File: config.mk
export PLATFORM = asap7
export DESIGN_NAME = vending_machine_multi
export DESIGN_NICKNAME = d
export VERILOG_FILES = /design/src/rtl/vending_machine_multi.sv
export SDC_FILE = /design/constraint.sdc
export NUM_CORES = 1
export LEC_CHECK = 0
export BUFFER_PORTS_ARGS = -buffer_cell BUFx4_ASAP7_75t_R
export CORE_UTILIZATION = 50
export CORNER = TC
export DETAILED_ROUTE_END_ITERATION = 16
export GPL_ROUTABILITY_DRIVEN = 0
export PLACE_DENSITY = 0.72
export SLEW_MARGIN = 20
export SYNTH_ARGS = -nofsm -noshare
export SYNTH_HDL_FRONTEND = slang
export SYNTH_SLANG_ARGS = --single-unit
File: constraint.sdc
# times in ps, capacitances in fF
create_clock -name clk -period 1447 [get_ports clk]
set_input_delay 289.4 -clock clk [delete_from_list [all_inputs] [get_ports clk]]
set_output_delay 289.4 -clock clk [all_outputs]
set_load 1 [all_outputs]
File: src/rtl/vending_machine_multi.sv
// Multi-item vending controller: saturating coin credit, per-item pricing,
// and greedy 25/10/5 change returned one coin per cycle.
module vending_machine_multi #(
   parameter int                            N_ITEMS    = 4,
   parameter int                            CREDIT_W   = 7,
   parameter int                            MAX_CREDIT = 100,
   parameter logic [N_ITEMS*CREDIT_W-1:0]   PRICES     = {7'd100, 7'd65, 7'd45, 7'd30}
) (
   input  logic                         clk,
   input  logic                         rst_n,
   input  logic                         coin_5,
   input  logic                         coin_10,
   input  logic                         coin_25,
   input  logic                         coin_return,
   input  logic                         item_req,
   input  logic [$clog2(N_ITEMS)-1:0]   item_sel,
   output logic                         dispense_item,
   output logic [$clog2(N_ITEMS)-1:0]   dispense_id,
   output logic                         return_5,
   output logic                         return_10,
   output logic                         return_25,
   output logic                         coin_reject,
   output logic                         insufficient,
   output logic                         busy,
   output logic [CREDIT_W-1:0]          amount_display
);

   localparam int                  SEL_W = $clog2(N_ITEMS);
   localparam logic [CREDIT_W-1:0] V5    = CREDIT_W'(5);
   localparam logic [CREDIT_W-1:0] V10   = CREDIT_W'(10);
   localparam logic [CREDIT_W-1:0] V25   = CREDIT_W'(25);
   localparam logic [CREDIT_W-1:0] MAX_C = CREDIT_W'(MAX_CREDIT);

   typedef enum logic [1:0] {
      S_IDLE,
      S_DISPENSE,
      S_CHANGE
   } state_t;

   state_t               state_q;
   logic [CREDIT_W-1:0]  credit_q;
   logic                 dispense_item_q;
   logic [SEL_W-1:0]     dispense_id_q;
   logic                 return_5_q;
   logic                 return_10_q;
   logic                 return_25_q;
   logic                 coin_reject_q;
   logic                 insufficient_q;
   logic                 busy_q;

   logic [2:0]           coin_vec;
   logic                 any_coin;
   logic                 single_coin;
   logic [CREDIT_W-1:0]  coin_val;
   logic [CREDIT_W:0]    credit_sum;
   logic                 sum_fits;
   logic [CREDIT_W-1:0]  sel_price;
   logic                 sel_valid;
   logic [CREDIT_W-1:0]  chg_val;
   logic [2:0]           chg_sel;   // {25, 10, 5}

   assign coin_vec    = {coin_25, coin_10, coin_5};
   assign any_coin    = |coin_vec;
   assign single_coin = $onehot(coin_vec);

   // NOTE: every always_comb output gets a default first so no latch is inferred.
   always_comb begin
      coin_val = '0;
      if (coin_25)      coin_val = V25;
      else if (coin_10) coin_val = V10;
      else if (coin_5)  coin_val = V5;
   end

   assign credit_sum = {1'b0, credit_q} + {1'b0, coin_val};
   assign sum_fits   = credit_sum <= {1'b0, MAX_C};

   // An out-of-range selection matches no entry and is refused as insufficient.
   always_comb begin
      sel_price = '0;
      sel_valid = 1'b0;
      for (int i = 0; i < N_ITEMS; i++) begin
         if (int'(item_sel) == i) begin
            sel_price = PRICES[i*CREDIT_W +: CREDIT_W];
            sel_valid = 1'b1;
         end
      end
   end

   always_comb begin
      chg_val = '0;
      chg_sel = 3'b000;
      if (credit_q >= V25) begin
         chg_val = V25;
         chg_sel = 3'b100;
      end else if (credit_q >= V10) begin
         chg_val = V10;
         chg_sel = 3'b010;
      end else if (credit_q >= V5) begin
         chg_val = V5;
         chg_sel = 3'b001;
      end
   end

   // NOTE: sequential state uses non-blocking assignments only.
   always_ff @(posedge clk or negedge rst_n) begin
      if (!rst_n) begin
         state_q         <= S_IDLE;
         credit_q        <= '0;
         dispense_item_q <= 1'b0;
         dispense_id_q   <= '0;
         return_5_q      <= 1'b0;
         return_10_q     <= 1'b0;
         return_25_q     <= 1'b0;
         coin_reject_q   <= 1'b0;
         insufficient_q  <= 1'b0;
         busy_q          <= 1'b0;
      end else begin
         dispense_item_q <= 1'b0;
         return_5_q      <= 1'b0;
         return_10_q     <= 1'b0;
         return_25_q     <= 1'b0;
         coin_reject_q   <= 1'b0;
         insufficient_q  <= 1'b0;
         busy_q          <= 1'b0;

         case (state_q)
            S_IDLE: begin
               if (coin_return) begin
                  coin_reject_q <= any_coin;
                  if (credit_q != '0) begin
                     state_q     <= S_CHANGE;
                     credit_q    <= credit_q - chg_val;
                     return_25_q <= chg_sel[2];
                     return_10_q <= chg_sel[1];
                     return_5_q  <= chg_sel[0];
                     busy_q      <= 1'b1;
                  end
               end else if (item_req) begin
                  coin_reject_q <= any_coin;
                  if (sel_valid && credit_q >= sel_price) begin
                     state_q         <= S_DISPENSE;
                     credit_q        <= credit_q - sel_price;
                     dispense_item_q <= 1'b1;
                     dispense_id_q   <= item_sel;
                     busy_q          <= 1'b1;
                  end else begin
                     insufficient_q <= 1'b1;
                  end
               end else if (any_coin) begin
                  if (single_coin && sum_fits) credit_q <= credit_sum[CREDIT_W-1:0];
                  else                         coin_reject_q <= 1'b1;
               end
            end

            S_DISPENSE, S_CHANGE: begin
               // Coins arriving mid-transaction go straight back to the tray.
               coin_reject_q <= any_coin;
               if (credit_q != '0) begin
                  state_q     <= S_CHANGE;
                  credit_q    <= credit_q - chg_val;
                  return_25_q <= chg_sel[2];
                  return_10_q <= chg_sel[1];
                  return_5_q  <= chg_sel[0];
                  busy_q      <= 1'b1;
               end else begin
                  state_q <= S_IDLE;
               end
            end

            default: state_q <= S_IDLE;
         endcase
      end
   end

   assign dispense_item  = dispense_item_q;
   assign dispense_id    = dispense_id_q;
   assign return_5       = return_5_q;
   assign return_10      = return_10_q;
   assign return_25      = return_25_q;
   assign coin_reject    = coin_reject_q;
   assign insufficient   = insufficient_q;
   assign busy           = busy_q;
   assign amount_display = credit_q;

   a_credit_range : assert property (@(posedge clk) disable iff (!rst_n)
      credit_q <= MAX_C);
   a_credit_mult5 : assert property (@(posedge clk) disable iff (!rst_n)
      (32'(credit_q) % 32'd5) == 32'd0);
   a_one_return   : assert property (@(posedge clk) disable iff (!rst_n)
      $onehot0({return_25_q, return_10_q, return_5_q}));
   a_no_overlap   : assert property (@(posedge clk) disable iff (!rst_n)
      !(dispense_item_q && (return_25_q || return_10_q || return_5_q)));

endmodule

# --- Word-level counts from Yosys, hierarchy flattened ---
# Index checks and enable logic that the tools add are counted.
op_classes:
  n_addsub: 5
  magnitude_cmp: 5
  eq_ne: 12
  n_mux: 55
  n_bitwise: 1
  n_reduce_logical: 11
op_table:
  columns: ["operator", "n"]
  rows:
  - ["7-bit two-way mux", 10]
  - ["1-bit two-way mux", 25]
  - ["7-bit case mux with 2 select lines", 1]
  - ["7-bit subtractor", 2]
  - ["2-bit two-way mux", 6]
  - ["4-bit inequality test, second input constant", 3]
  - ["5-bit two-way mux", 2]
  - ["1-bit case mux with 2 select lines", 5]
  - ["3-bit two-way mux", 3]
  - ["3-bit inequality test, second input constant", 3]
  - ["7-bit by 7-bit adder with 8-bit output", 1]
  - ["8-bit by 7-bit <= comparator with 1-bit output, second input constant", 1]
  - ["4-bit two-way mux", 2]
  - ["4-bit AND reduction", 2]
  - ["7-bit by 3-bit >= comparator with 1-bit output, second input constant", 1]
  - ["7-bit by 4-bit >= comparator with 1-bit output, second input constant", 1]
  - ["7-bit by 5-bit >= comparator with 1-bit output, second input constant", 1]
  - ["7-bit >= comparator", 1]
  - ["7-bit nonzero test", 1]
  - ["2-bit by 1-bit equality test with 1-bit output, second input constant", 3]
  - ["2-bit equality test, second input constant", 3]
  - ["2-bit logical NOT", 2]
  - ["2-bit case mux with 2 select lines", 1]
  - ["3-bit AND reduction", 1]
  - ["7 further kinds", 8]
word_totals:
  reg_bits: 18
  in_bits: 9
  word_cells: 99

# --- Depth between registers and ports, before layout ---
# Gate-level depths: netlist of run 1.
logic_depth:
  ltp_word: 11
  ltp_mapped: 15
  depth_no_buf: 14

# --- Least setup slack after synthesis of run 1 ---
# Ideal clock, no wire load.
synth_path:
  kind: "input-to-reg"
  start: "input item_sel[1]"
  end: "register credit_q[0] (netlist: amount_display[0])"
  setup_ps: 27.0
  t_arrival_ps: 692.9
  path_slack_ps: 727.2
  path_stages: 15
  cell_sequence: "BUFx2 -> XNOR2x2 -> OR2x2 -> FAx1 -> INVx1 -> MAJx2 -> AOI22x1 -> MAJx2 -> AOI22x1 -> FAx1 -> AND3x1 -> OR2x2 -> AO21x1 -> OAI21x1 -> AOI22x1"
synth_between:
  elab_chain_len: 9
synth_lines:
  columns: ["item", "line", "text"]
  rows:
  - ["start, declared", "16", "input logic [$clog2(N_ITEMS)-1:0] item_sel,"]
  - ["2-bit equality test or 2-bit logical NOT (tied branches)", "82", "if (int'(item_sel) == i) begin"]
  - ["7-bit two-way mux or 5-bit two-way mux (tied branches)", "82", null]
  - ["7-bit two-way mux (2 in a row)", "82", null]
  - ["7-bit subtractor or 7-bit two-way mux (tied branches)", "142, 82", null]
  - ["7-bit two-way mux or 7-bit >= comparator (tied branches)", "140", "if (sel_valid && credit_q >= sel_price) begin"]
  - ["7-bit two-way mux or 1-bit logical AND (tied branches)", "138, 140", null]
  - ["7-bit two-way mux or 4-bit inequality test (tied branches)", null, null]
  - ["7-bit case mux with 2 select lines or 4-bit AND reduction (tied branches)", null, null]
  - ["end signal, assigned", "132", "credit_q <= credit_q - chg_val;"]
  - ["end signal, assigned", "142", "credit_q <= credit_q - sel_price;"]
  - ["end signal, assigned", "150", "if (single_coin && sum_fits) credit_q <= credit_sum[CREDIT_W-1:0];"]
  - ["end, declared", "41", "logic [CREDIT_W-1:0] credit_q;"]
# Several ways; a longest one is shown, not always the timed one. The select of a mux whose other input is x is not followed.
# A chain may end at the register's enable or synchronous reset.

# --- Worst setup path in the final report of run 1 ---
layout_path:
  start: "input item_sel[1]"
  end: "register credit_q[5] (netlist: amount_display[5])"
layout_between:
  elab_chain_len: 10
layout_lines:
  columns: ["item", "line", "text"]
  rows:
  - ["2-bit logical NOT", "82", null]
  - ["5-bit two-way mux", "82", null]
  - ["7-bit two-way mux (3 in a row)", "82", null]
  - ["7-bit subtractor", "142", null]
  - ["7-bit two-way mux", "140", null]
  - ["7-bit two-way mux", "138", "end else if (item_req) begin"]
  - ["7-bit two-way mux", "128", "if (coin_return) begin"]
  - ["7-bit case mux with 2 select lines", "126", "case (state_q)"]
# Several ways; a longest one is shown, not always the timed one. The select of a mux whose other input is x is not followed.

==> results of run 1 <==
[area by class of cell]
cell class                 instances  area share
clock buffer                       4      0.0119
inverter                          30      0.0423
multi-input combinational        175       0.592
sequential                        18       0.206
tap                               56      0.0494
tie                               18      0.0238
timing repair buffer              24      0.0741
[path summary, 6_finish.rpt]
kind / end / slack, ps / cells past startpoint
max: amount_display[5] / 741 / 15
min: dispense_id[1] / 74 / 2
max reg2reg: amount_display[5] / 907 / 14
min reg2reg: dispense_id[1] / 74 / 2
max in group asynchronous: amount_display[5] / 1185 / 1
min in group asynchronous: dispense_item / 242 / 1
[Yosys cell counts, drive strengths merged]
library cell,n
TIEHI,1
XNOR2,13
AND3,16
MAJ,3
NAND2,10
BUF,16
OR2,11
AND4,4
AOI211,1
OR5,1
AOI221,1
AO22,1
OAI21,5
OR3,12
OA21,11
AO21,16
AO32,2
OA211,8
FA,5
AOI21,12
DFFASRHQN,18
AOI22,6
OA31,2
NAND3,1
OR4,10
AO31,1
XOR2,3
OA222,1
NOR2,9
INV,30
AND2,10
[worst min-delay path, cell delays in order, from the launching register on]
cell and delay (ps):
DFFASRHQNx1 59, INVx1 11, OA21x2 24
[per-layer routing]
metal | wire (um) | GRT usage | share of wire
M2 | 226 | 0.204 | 0.37
M3 | 307 | 0.173 | 0.50
M6 | 0 | 0 | 0
M5 | 13 | 0.0170 | 0.021
M7 | 0 | 0 | 0
M4 | 66 | 0.0141 | 0.11
[stage by stage]
stage          cell area (um^2)  hold WS [ps]   util  cells  power, mW
2_1_floorplan              30.1          74.0      -    257      0.140
3_3_place_gp               32.7          73.5  0.568    321      0.154
3_5_place_dp               32.7          74.9  0.568    321      0.155
4_1_cts                    33.1          73.4  0.574    325      0.164
5_1_grt                    33.1          77.2  0.574    325      0.170
6_report                   33.1          73.9  0.574    325      0.164
[layout by cell type (no fill, tap or decap), types with 2 or more instances in the layout]
cell and count:
INVx1 25, AND2x2 10, XOR2x2 3, OR4x1 10, OAI21x1 5, AND4x1 4
AOI22x1 6, OA21x2 11, AO32x1 2, OA211x2 8, OA31x2 2, INVx2 4
DFFASRHQNx1 18, BUFx4 24, OR3x1 12, NAND2x1 10, AND3x1 15, AO21x1 16
OR2x2 11, FAx1 5, BUFx2 3, NOR2x1 9, XNOR2x2 12, TIEHIx1 18
MAJx2 3, AOI21x1 12
[registers in the layout, indices dropped and copies added (netlist names)]
signal	count
amount_display	7
busy	1
coin_reject	1
dispense_id	2
dispense_item	1
insufficient	1
return_10	1
return_25	1
return_5	1
state_q	2
[power by group through the flow]
stage | Combinational (mW) | Clock [mW] | Sequential, mW
floorplan | 0.116 | 0 | 0.0242
global placement | 0.120 | 0 | 0.0340
finish | 0.121 | 0.00899 | 0.0340
global route | 0.126 | 0.00934 | 0.0344
detailed placement | 0.121 | 0 | 0.0342
CTS | 0.121 | 0.00898 | 0.0337
[kinds of logic (layout without fill, tap and decap cells)]
kind of cell	Yosys count	count (layout)
flops	18	18
fa+ha+maj	8	8
simple gates	84	84
buf+inv	46	58
xor+xnor	16	16
compound gates	67	67
other cells	1	18
==> impl_metrics.tcl, run 1 <==
set metrics [dict create \
    status "complete, no violations" \
    avgSynthCellArea_um2 0.122 \
    crit_path_start_kind "input port" \
    yosysTopAreaCell "DFFASRHQNx1" \
    worst_slew_pin_slew_ps 167 \
    antenna_cells 0 \
    synth_comb_area_leader "compound AO/OA/AOI/OAI gates" \
    fmax_ghz 1.42 \
    seq_area_frac_synth 0.232 \
    finalCritPeriodShare 0.488 \
    p_switching_mw 0.0739 \
    cts_buffers 3 \
    root_buffer "BUFx2" \
    pre_cts_ws_ps 695 \
    finalClockSkew_ps 4.21 \
    wl_um 613 \
    fill_cells 326 \
    drv_slew 0 \
    cp.required_ps 1488 \
    ys_warn_count 1 \
    cts_tree "done" \
    ant_nets 0 \
    wl_per_cell_um 1.89 \
    track_usage 0.0847 \
    drive_above_1_share 0.361 \
    clk_path_buf_depth 2 \
    worstPathMaxFanout 8 \
    yosysTopAreaCellShare 0.232 \
    viasPerCell 7.10 \
    timing.setup.tns_ps 0 \
    worst-path-buf-inv 2 \
    fin_nets 284 \
    htreeDepth 1 \
    cts_num_sinks 18 \
    finalWorstSetupSlack_ps 741 \
    grt_pass1_vias 2059 \
    rows 28 \
    vias 2308 \
    clk_latency_ps 46 \
    p_int_mw 0.0900 \
    crit_path_max_incr_delay_ps 44 \
    clk_pin_slew_worst_paths_ps 31 \
    crit_path_start "item_sel[1]" \
    drc 0 \
    grt_pass1_wl_um 988 \
    netlist_instances 240 \
    ff_latch_area_um2 6.82 \
    power_frac_seq 0.207 \
    setup_violations 0 \
    multi_input_area_um2 19.6 \
    drt_pass1_iterations 3 \
    finalHoldViolations 0 \
    min_period_ps 706 \
    cts_setup_buffers 0 \
    synth_compound_area_frac 0.269 \
    hold_buffers 0 \
    reg2reg_from "amount_display[0]" \
    synth-seq-cells 18 \
    io_buffer_count 24 \
    grt_max_degree 20 \
    hpwl_um 481 \
    drt-initial-drc-count 57 \
    initial_utilization 0.510 \
    crit_chain "BUFx4, XNOR2x2, OR2x2, FAx1, INVx1, MAJx2, AOI22x1, MAJx2, AOI22x1, FAx1, AND3x1, OR2x2, AO21x1, OAI21x1, AO32x1" \
    max_cap_violations 0 \
    io_pins 25 \
    synth_fa_ha_area_frac 0.0481 \
    end_kind "flop" \
    die_y_um 9.67 \
    cts_resized 0 \
    syn_area_um2 29.4 \
    peakVddDrop_mv 0.961 \
    core_um2 57.6 \
    slowest_stage "AO32x1" \
    pwr-share-comb 0.738 \
    area_growth_pct 12.6 \
    power.share.switching 0.451 \
    worst-endpoint-arrival_ps 746 \
    slew_headroom 0.478 \
    grt_overflow 0 \
    rsz0062_at_grt "no" \
    p_leak_nw 24.8 \
    crit_type "in2reg" \
    fp.dieW_um 9.67 \
    clkPwrFrac 0.055 \
    synth-xor-area-share 0.0878 \
    dieArea_um2 93.4 \
    ys_top_cells_by_area "DFFASRHQNx1 (23%), XNOR2x2 (6.6%), AO21x1 (4.8%), AOI21x1 (4.8%), AND3x1 (4.5%)" \
    critical-path-top-delay-family "compound AO/OA/AOI/OAI gates" \
    synth-simple-area-share 0.261 \
    yosysUniqueCellTypes 38 \
    hp-class "reg2reg" \
    power.density_mw_per_mm2 4960 \
    hold_path_startpoint "dispense_id[1]" \
]
Power figures use the tool's default switching activity.
==> inputs of run 2 (changes only) <==
==> constraint.sdc (replaced) <==
# times in ps, capacitances in fF
create_clock -name clk -period 661 [get_ports clk]
set_input_delay 132.2 -clock clk [delete_from_list [all_inputs] [get_ports clk]]
set_output_delay 132.2 -clock clk [all_outputs]
set_load 1 [all_outputs]
==> run 2 against run 1 <==
Non-clock buffer count is 2 higher. Clock power is 120% higher. Hold slack worse by 1.1 ps. Clock-buffer cell count stayed put. Register-to-register slack worse by 780 ps. Utilization is 0.30 points higher. Global-route usage is 0.064 points higher. Routed wire length is 0.49% lower. Combinational power is 130% higher. First-iteration DRC count is 35% lower. Final cell count is 0.62% higher. Critical endpoint unchanged. Highest routed layer unchanged.
==> impl_metrics.tcl, run 2 (synthesis gave the netlist of run 1 again) <==
set metrics [dict create \
    status "complete, no violations" \
    top_usage_layer "M2" \
    power.density_mw_per_mm2 10800 \
    htreeDepth 1 \
    dr_wl_m3_um 300 \
    worst-endpoint-arrival_ps 582 \
    rsz0062_at_grt "no" \
    m2_usage 0.206 \
    clk_path_buf_depth 2 \
    hpwl_um 472 \
    worstPathMaxFanout 8 \
    power_mw 0.360 \
    wl_m4_um 67 \
    cts_tree "done" \
    grt_max_degree 20 \
    setup_violations 0 \
    drt_pass1_iterations 2 \
    finalCritPeriodShare 0.819 \
    drc 0 \
    fin_nets 286 \
    io_buffer_count 24 \
    drv_slew 0 \
    cts_resized 0 \
    wl_m2_um 226 \
    drt-initial-drc-count 37 \
    finalClockSkew_ps 4.30 \
    clk_latency_ps 46 \
    core_um2 57.6 \
    m4_usage 0.0163 \
    initial_utilization 0.510 \
    finalHoldViolations 0 \
    crit_path_start_kind "input port" \
    slew_headroom 0.477 \
    crit_type "in2reg" \
    io_pins 25 \
    root_buffer "BUFx2" \
    final_cell_mix "INVx1 (25), BUFx4 (24), DFFASRHQNx1 (18), TIEHIx1 (18), AO21x1 (16)" \
    hold_buffers 0 \
    ant_nets 0 \
    p_leak_nw 25.0 \
    rows 28 \
    area_growth_pct 13.2 \
    vias 2272 \
    drive_above_1_share 0.365 \
    final_common_cell "INVx1" \
    grt_pass1_wl_um 990 \
    peakVddDrop_mv 2.34 \
    dieArea_um2 93.4 \
    cts_setup_buffers 0 \
    cts_buffers 3 \
    cp.required_ps 702 \
    fmax_ghz 1.85 \
    largest_reg_flops 7 \
    worst_slew_pin_slew_ps 167 \
    clk_pin_slew_worst_paths_ps 32 \
    globalRoutem3Util 0.172 \
    antenna_cells 0 \
    wl_um 610 \
    grt_pass1_vias 2052 \
    track_usage 0.0853 \
    cts_num_sinks 18 \
    die_y_um 9.67 \
    grt_overflow 0 \
    max_cap_violations 0 \
    timing.setup.tns_ps 0 \
    viasPerCell 6.95 \
    min_period_ps 541 \
    hp-class "reg2reg" \
    wl_per_cell_um 1.87 \
    fp.dieW_um 9.67 \
    end_kind "flop" \
]
==> run 2: cell count changes in the layout (fill, tap and decap cells not counted) <==
| cell | before | now |
|---|---|---|
| BUFx3 | 0 | 2 |
==> run 2: metal layers <==
metal  share of wire  vias up
M1                 -      863
M2              0.37     1233
M3              0.49      159
M4              0.11       17
M5             0.025        0
M6                 0        0
M7                 0        -
==> run 2: through the flow <==
step            util  hold slack, ps  cells  instance area (um^2)  setup slack, ps
2_1_floorplan      -            74.0    257                  30.1             98.4
3_3_place_gp   0.571            73.5    323                  32.8             80.0
3_5_place_dp   0.571            74.8    323                  32.8             74.8
4_1_cts        0.578            73.2    327                  33.2              124
5_1_grt        0.578            77.3    327                  33.2              103
6_report       0.578            72.8    327                  33.2              120
==> run 2: path summary, 6_finish.rpt <==
kind	startpoint	endpoint	slack [ps]	cells after the start
min in group asynchronous	rst_n	dispense_id[0]	84	1
hold reg to reg	dispense_id[1]	dispense_id[1]	73	2
max in group asynchronous	rst_n	amount_display[3]	557	1
setup reg to reg	amount_display[0]	amount_display[5]	131	14
setup / recovery	item_sel[1]	amount_display[5]	120	15
hold / removal	dispense_id[1]	dispense_id[1]	73	2
==> run 2: final cells by class <==
type,instances,area (um^2)
sequential,18,6.82
timing repair buffer,26,2.62
inverter,30,1.40
clock buffer,4,0.394
multi-input combinational,175,19.6
tap,56,1.63
fill,334,24.3
tie,18,0.787
==> run 2: power breakdown <==
part	switching, mW	internal (mW)	total (mW)
sequential	0.0214	0.0460	0.0674
clock	0.0102	0.00975	0.0199
combinational	0.130	0.143	0.273
total	0.162	0.198	0.360
==> run 2: critical path, stage by stage <==
cell     delay, ps
BUFx4           26
XNOR2x2         38
OR2x2           25
FAx1            20
INVx1           23
MAJx2           32
AOI22x1         21
MAJx2           30
AOI22x1         14
FAx1            31
AND3x1          35
OR2x2           28
AO21x1          38
OAI21x1         42
AO32x1          44
